File: src/rtl/data_mem_responder.sv
// Word-organised data memory responder: valid/ready request, WAIT_CYCLES wait states, then a held response.
// Optional per-byte store enables are compiled in with DMEM_BYTE_LANE_EN.
module data_mem_responder #(
  parameter int unsigned DEPTH       = 64,
  parameter int unsigned WAIT_CYCLES = 2,
  parameter logic [31:0] ADDR_BASE   = 32'h0000_0000
) (
  input  logic        clk,
  input  logic        reset,
  input  logic        req_valid,
  output logic        req_ready,
  input  logic        req_write,
  input  logic [31:0] req_addr,
  input  logic [31:0] req_wdata,
  input  logic [3:0]  req_be,
  output logic        rsp_valid,
  input  logic        rsp_ready,
  output logic [31:0] rsp_rdata,
  output logic        rsp_err,
  output logic        busy
);

  localparam int unsigned AW = $clog2(DEPTH);

  typedef enum logic [1:0] {IDLE, WAIT, RESP} state_t;

  state_t      state, state_nxt;
  logic [3:0]  cnt, cnt_nxt;

  logic        lat_write;
  logic [31:0] lat_addr;
  logic [31:0] lat_wdata;
  logic [3:0]  lat_be;

  logic [31:0] mem [DEPTH];

  logic        acc_fire;
  logic        acc_write;
  logic [31:0] acc_addr;
  logic [31:0] acc_wdata;
  logic [3:0]  acc_be;
  logic [31:0] offset;
  logic        acc_err;
  logic [AW-1:0] acc_idx;
  logic [31:0] wr_word;
  logic        unused_ok;

`ifdef DMEM_BYTE_LANE_EN
  function automatic logic [31:0] lane_merge(input logic [31:0] old_word,
                                             input logic [31:0] new_word,
                                             input logic [3:0]  be);
    logic [31:0] r;
    r = old_word;
    for (int i = 0; i < 4; i++) begin
      if (be[i]) r[8*i +: 8] = new_word[8*i +: 8];
    end
    return r;
  endfunction
`endif

  // Next state; with zero wait states the access uses the live request inputs on the accept edge.
  always_comb begin
    state_nxt = state;
    cnt_nxt   = cnt;
    acc_fire  = 1'b0;
    acc_write = lat_write;
    acc_addr  = lat_addr;
    acc_wdata = lat_wdata;
    acc_be    = lat_be;
    case (state)
      IDLE: begin
        if (req_valid) begin
          acc_write = req_write;
          acc_addr  = req_addr;
          acc_wdata = req_wdata;
          acc_be    = req_be;
          if (WAIT_CYCLES == 0) begin
            acc_fire  = 1'b1;
            state_nxt = RESP;
          end else begin
            cnt_nxt   = 4'(WAIT_CYCLES - 1);
            state_nxt = WAIT;
          end
        end
      end
      WAIT: begin
        if (cnt == 4'd0) begin
          acc_fire  = 1'b1;
          state_nxt = RESP;
        end else begin
          cnt_nxt = cnt - 4'd1;
        end
      end
      RESP: begin
        if (rsp_ready) state_nxt = IDLE;
      end
      default: state_nxt = IDLE;
    endcase
  end

  assign offset  = acc_addr - ADDR_BASE;
  assign acc_err = (acc_addr[1:0] != 2'b00) || (acc_addr < ADDR_BASE) ||
                   (offset[31:2] >= 30'(DEPTH));
  assign acc_idx = offset[AW+1:2];

`ifdef DMEM_BYTE_LANE_EN
  assign wr_word = lane_merge(mem[acc_idx], acc_wdata, acc_be);
`else
  assign wr_word = acc_wdata;
`endif

  assign unused_ok = ^{offset[1:0], acc_be};

  always_ff @(posedge clk or negedge reset) begin
    if (!reset) begin
      state     <= IDLE;
      cnt       <= 4'd0;
      rsp_rdata <= 32'd0;
      rsp_err   <= 1'b0;
    end else begin
      state <= state_nxt;
      cnt   <= cnt_nxt;
      if (acc_fire) begin
        rsp_err   <= acc_err;
        rsp_rdata <= (acc_err || acc_write) ? 32'd0 : mem[acc_idx];
      end
    end
  end

  // Request capture for the wait-state path; data registers carry no reset.
  always_ff @(posedge clk) begin
    if (state == IDLE && req_valid) begin
      lat_write <= req_write;
      lat_addr  <= req_addr;
      lat_wdata <= req_wdata;
      lat_be    <= req_be;
    end
  end

  // Reset gates the write so a store cannot commit while reset is held.
  always_ff @(posedge clk) begin
    if (acc_fire && reset && acc_write && !acc_err) begin
      mem[acc_idx] <= wr_word;
    end
  end

  assign req_ready = (state == IDLE);
  assign rsp_valid = (state == RESP);
  assign busy      = (state != IDLE);

endmodule

File: config.mk
export PLATFORM = asap7
export DESIGN_NAME = data_mem_responder
export DESIGN_NICKNAME = d
export VERILOG_FILES = /design/src/rtl/data_mem_responder.sv
export SDC_FILE = /design/constraint.sdc
export NUM_CORES = 2
export LEC_CHECK = 0
export ABC_AREA = 1
export BUFFER_PORTS_ARGS = -buffer_cell BUFx4_ASAP7_75t_R
export CORE_MARGIN = 1
export CORE_UTILIZATION = 45
export CORNER = BC
export DETAILED_ROUTE_END_ITERATION = 12
export HOLD_SLACK_MARGIN = 12.0
export PLACE_DENSITY_LB_ADDON = 0.08
export SLEW_MARGIN = 20
export SYNTH_ARGS = -nofsm -noshare
export SYNTH_HDL_FRONTEND = slang
export SYNTH_SLANG_ARGS = --single-unit
File: constraint.sdc
# times in ps, capacitances in fF
create_clock -name clk -period 310 [get_ports clk]
set_input_delay 46.5 -clock clk [delete_from_list [all_inputs] [get_ports clk]]
set_output_delay 46.5 -clock clk [all_outputs]
set_load 1 [all_outputs]
==> results.sh <==
export IMPL_grt_use_total_pct=15.76
export IMPL_finalWorstSetupSlack_ps=-41.69
export IMPL_vias=159900
export IMPL_ys_ff_latch=2152
export IMPL_ys_warn_count=1
export IMPL_crit_type="flop to flop"
export IMPL_ant_nets=0
export IMPL_gp_congestion=0.5997
export IMPL_clkLatencyLatePin_ps=105
export IMPL_skew_ps=13.05
export IMPL_cp_end_kind="flop"
export IMPL_cp_start_kind="flop"
export IMPL_yosysMostFrequentCell="OAI21x1"
export IMPL_drt_total_wl_mm=67.53
export IMPL_grt_pass1_vias=133400
export IMPL_hold_class="primary input to flop"
export IMPL_slowest_stage="DFFASRHQNx1"
export IMPL_wl_per_cell_um=3.587
export IMPL_synth_top_cell_area_share_pct=29.23
export IMPL_dieArea_mm2=0.004962
export IMPL_power_density_mw_per_mm2=21400
export IMPL_violations="negative setup slack"
export IMPL_synth_area_per_cell_um2=0.1271
export IMPL_ios=109
export IMPL_report_final_slew_viol_count=0
export IMPL_cts_root_buffer="BUFx16f"
export IMPL_gr_total_overflow=0
export IMPL_critPathMaxFanout=16
export IMPL_post_route_drc_count=0
export IMPL_viasPerCell=8.490
export IMPL_num_rows=253
export IMPL_cp_num_buf_inv=6
export IMPL_fmax_ghz=2.843
export IMPL_post_route_period_util_pct=113.4
export IMPL_yosysSeqAreaShare_pct=29.93
export IMPL_cts_path_max_buffers=4
export IMPL_final_layout_size_suffix_gt1_share_pct=18.67
export IMPL_yosys_top_cells_area="DFFHQNx1 (29%), OAI21x1 (26%), NAND3x1 (16%)"
export IMPL_setup_viol=2059
export IMPL_drtIter0Drc=1987
export IMPL_start_util_pct=45.13
export IMPL_ys_types=32
export IMPL_required_ps=396
export IMPL_ys_async_sr_fraction_pct=1.812
export IMPL_dieHeight_um=70.44
export IMPL_area_growth_pct=15.57
export IMPL_path_cells="BUFx3 -> NAND2x2 -> BUFx6f -> OAI21x1 -> OAI21x1 -> BUFx6f -> INVx6 -> BUFx6f -> BUFx12f -> AOI21x1 -> OAI21x1 -> AOI21x1 -> NOR2x1 -> NAND2x1 -> OAI21x1 -> NAND2x1"
export IMPL_portBuffers=104
export IMPL_core_area_mm2=0.004670
export IMPL_fin_nets=18040
export IMPL_netlist_area_mm2=0.002108
export IMPL_clk_pin_slew_ps=14
export IMPL_p_leak_uw=1.747
export IMPL_htreeDepth=4
export IMPL_arrival_ps=438
export IMPL_synth_top_cell_by_area="DFFHQNx1"
export IMPL_cts_buffers=136
export IMPL_drv_cap=0
export IMPL_place_ws_ps=-46.09
export IMPL_crit_top_cell="OAI21x1"
export IMPL_synthCells=16590
export IMPL_slowest_delay_ps=45
export IMPL_nFillCells=24590
export IMPL_finalCriticalPeriod_ps=351.7
export IMPL_finalSetupTns_ps=-44860
export IMPL_crit_family="buffers and inverters"
export IMPL_rsz0062_at_grt="true"
export IMPL_max_slew_margin_pct=44.72
export IMPL_cts_tree="built"
export IMPL_hpwl_mm=48.63
export IMPL_clock_sinks=2152
export IMPL_grt_max_degree=46
export IMPL_grt_pass1_wl_mm=93.61
export IMPL_antenna_cells=0
export IMPL_status="finished, violations left"
export IMPL_ir_drop_uv=12410
export IMPL_die_w_um=70.44
export IMPL_dr_pass1_iters=6
export IMPL_synth_ff_type="DFFHQNx1"
export IMPL_tightest_slew_ps=176.9
export IMPL_synth_common_cells="OAI21x1 (4,615), NAND2x1 (2,219), INVx1 (2,131), DFFHQNx1 (2,113), NAND3x1 (2,059)"
export IMPL_hold_violations=0
## metrics by stage
step	cell area [um^2]	total power [uW]	std cells	utilization [%]	hold WS (ps)
floorplan	2109	29130	16630	-	29.60
global placement	2285	39500	18070	48.94	39.32
detailed placement	2285	39460	18070	48.94	39.43
CTS	2409	51140	18700	51.59	12.05
global route	2436	52980	18830	52.16	25.52
finish	2436	52120	18830	52.16	33.61
## flip-flops by register name, summed over array words and instances, names as in the netlist
register,flops
state,2
rsp_rdata,32
lat_write,1
lat_wdata,32
rsp_err,1
lat_addr,32
cnt,4
mem,2048
## worst register-to-register path: stages, from the launching register on
cell and delay (ps):
DFFASRHQNx1 45, BUFx3 19, NAND2x2 12, BUFx6f 17, OAI21x1 10, OAI21x1 8
BUFx6f 17, INVx6 22, BUFx6f 18, BUFx12f 46, AOI21x1 46, OAI21x1 12
AOI21x1 12, NOR2x1 12, NAND2x1 13, OAI21x1 13, NAND2x1 12
## where the power goes
part | switching (uW) | internal (uW)
clock network | 4290 | 6950
registers | 131 | 10900
logic | 21100 | 8780
## per-layer routing
layer / track usage, % / routed length (um) / vias up
M3: 32.74 / 33490 / 8543
M6: 0 / 7 / 2
M5: 1.518 / 956 / 8
M1: - / - / 56720
M2: 39.03 / 27090 / 93990
M4: 2.992 / 5980 / 592
M7: 0 / 1 / -
## kinds of logic after synthesis
family,after synthesis,synth area share [%]
and+or+nand+nor,4537,26.00
buffers and inverters,3929,11.11
DFF,2152,29.93
AOI/OAI and AO/OA,5971,32.95
other,1,0.002075
## final cells by class
class | count | area, um^2 | share of cell area (%)
Clock inverter | 19 | 2.231 | 0.09158
Multi-Input combinational cell | 10510 | 1250 | 51.30
Tap cell | 761 | 22.19 | 0.9110
Inverter | 2136 | 95.48 | 3.920
Timing Repair Buffer | 2992 | 360.9 | 14.82
Clock buffer | 219 | 72.77 | 2.987
Tie cell | 39 | 1.706 | 0.07003
Timing Repair inverter | 2 | 0.1458 | 0.005985
Sequential cell | 2152 | 630.9 | 25.90
## cells in the final DEF (no fill, tap or decap), types with 8 or more instances in the layout
cell type,netlist,layout
BUFx24,0,143
BUFx4,112,116
BUFx12f,0,184
AO21x2,0,32
AND2x2,12,12
OAI21x1,4615,4615
DFFASRHQNx1,39,39
NAND3x2,1,37
DFFHQNx1,2113,2113
NAND2x2,2,10
BUFx2,1416,357
AND4x1,8,8
INVx1,2131,2107
AO21x1,65,33
BUFx6f,18,1105
INVx4,0,9
BUFx4f,4,65
TIEHIx1,1,39
OR4x1,9,9
INVx3,1,14
NAND3x1,2059,2023
AOI21x1,1286,1286
AND3x4,0,9
BUFx3,186,1199
NAND2x1,2219,2211
NOR2x1,203,201
BUFx12,0,20
BUFx16f,0,19
## what timing repair did
| item | 4_1_cts | 5_1_grt |
|---|---|---|
| hold buffers | 336 | 0 |
| gates resized for setup | 272 | 210 |
| gates cloned | 10 | 25 |
| setup endpoints to repair | 2076 | 2076 |
| setup buffers | 52 | 102 |
| endpoints found under the hold margin | 1196 | 0 |
| pin swaps | 38 | 63 |
## path summary, 6_finish.rpt
path	start	to	slack (ps)	cells past startpoint
min in group asynchronous	reset	rsp_rdata[31]	51	10
max in group asynchronous	reset	rsp_rdata[25]	168	11
min reg2reg	mem[58][25]	mem[58][25]	43	3
max	state[1]	rsp_rdata[24]	-42	16
min	req_wdata[11]	lat_wdata[11]	34	5
max reg2reg	state[1]	rsp_rdata[24]	-42	16
Note: power is estimated with default switching activity, not from simulation.
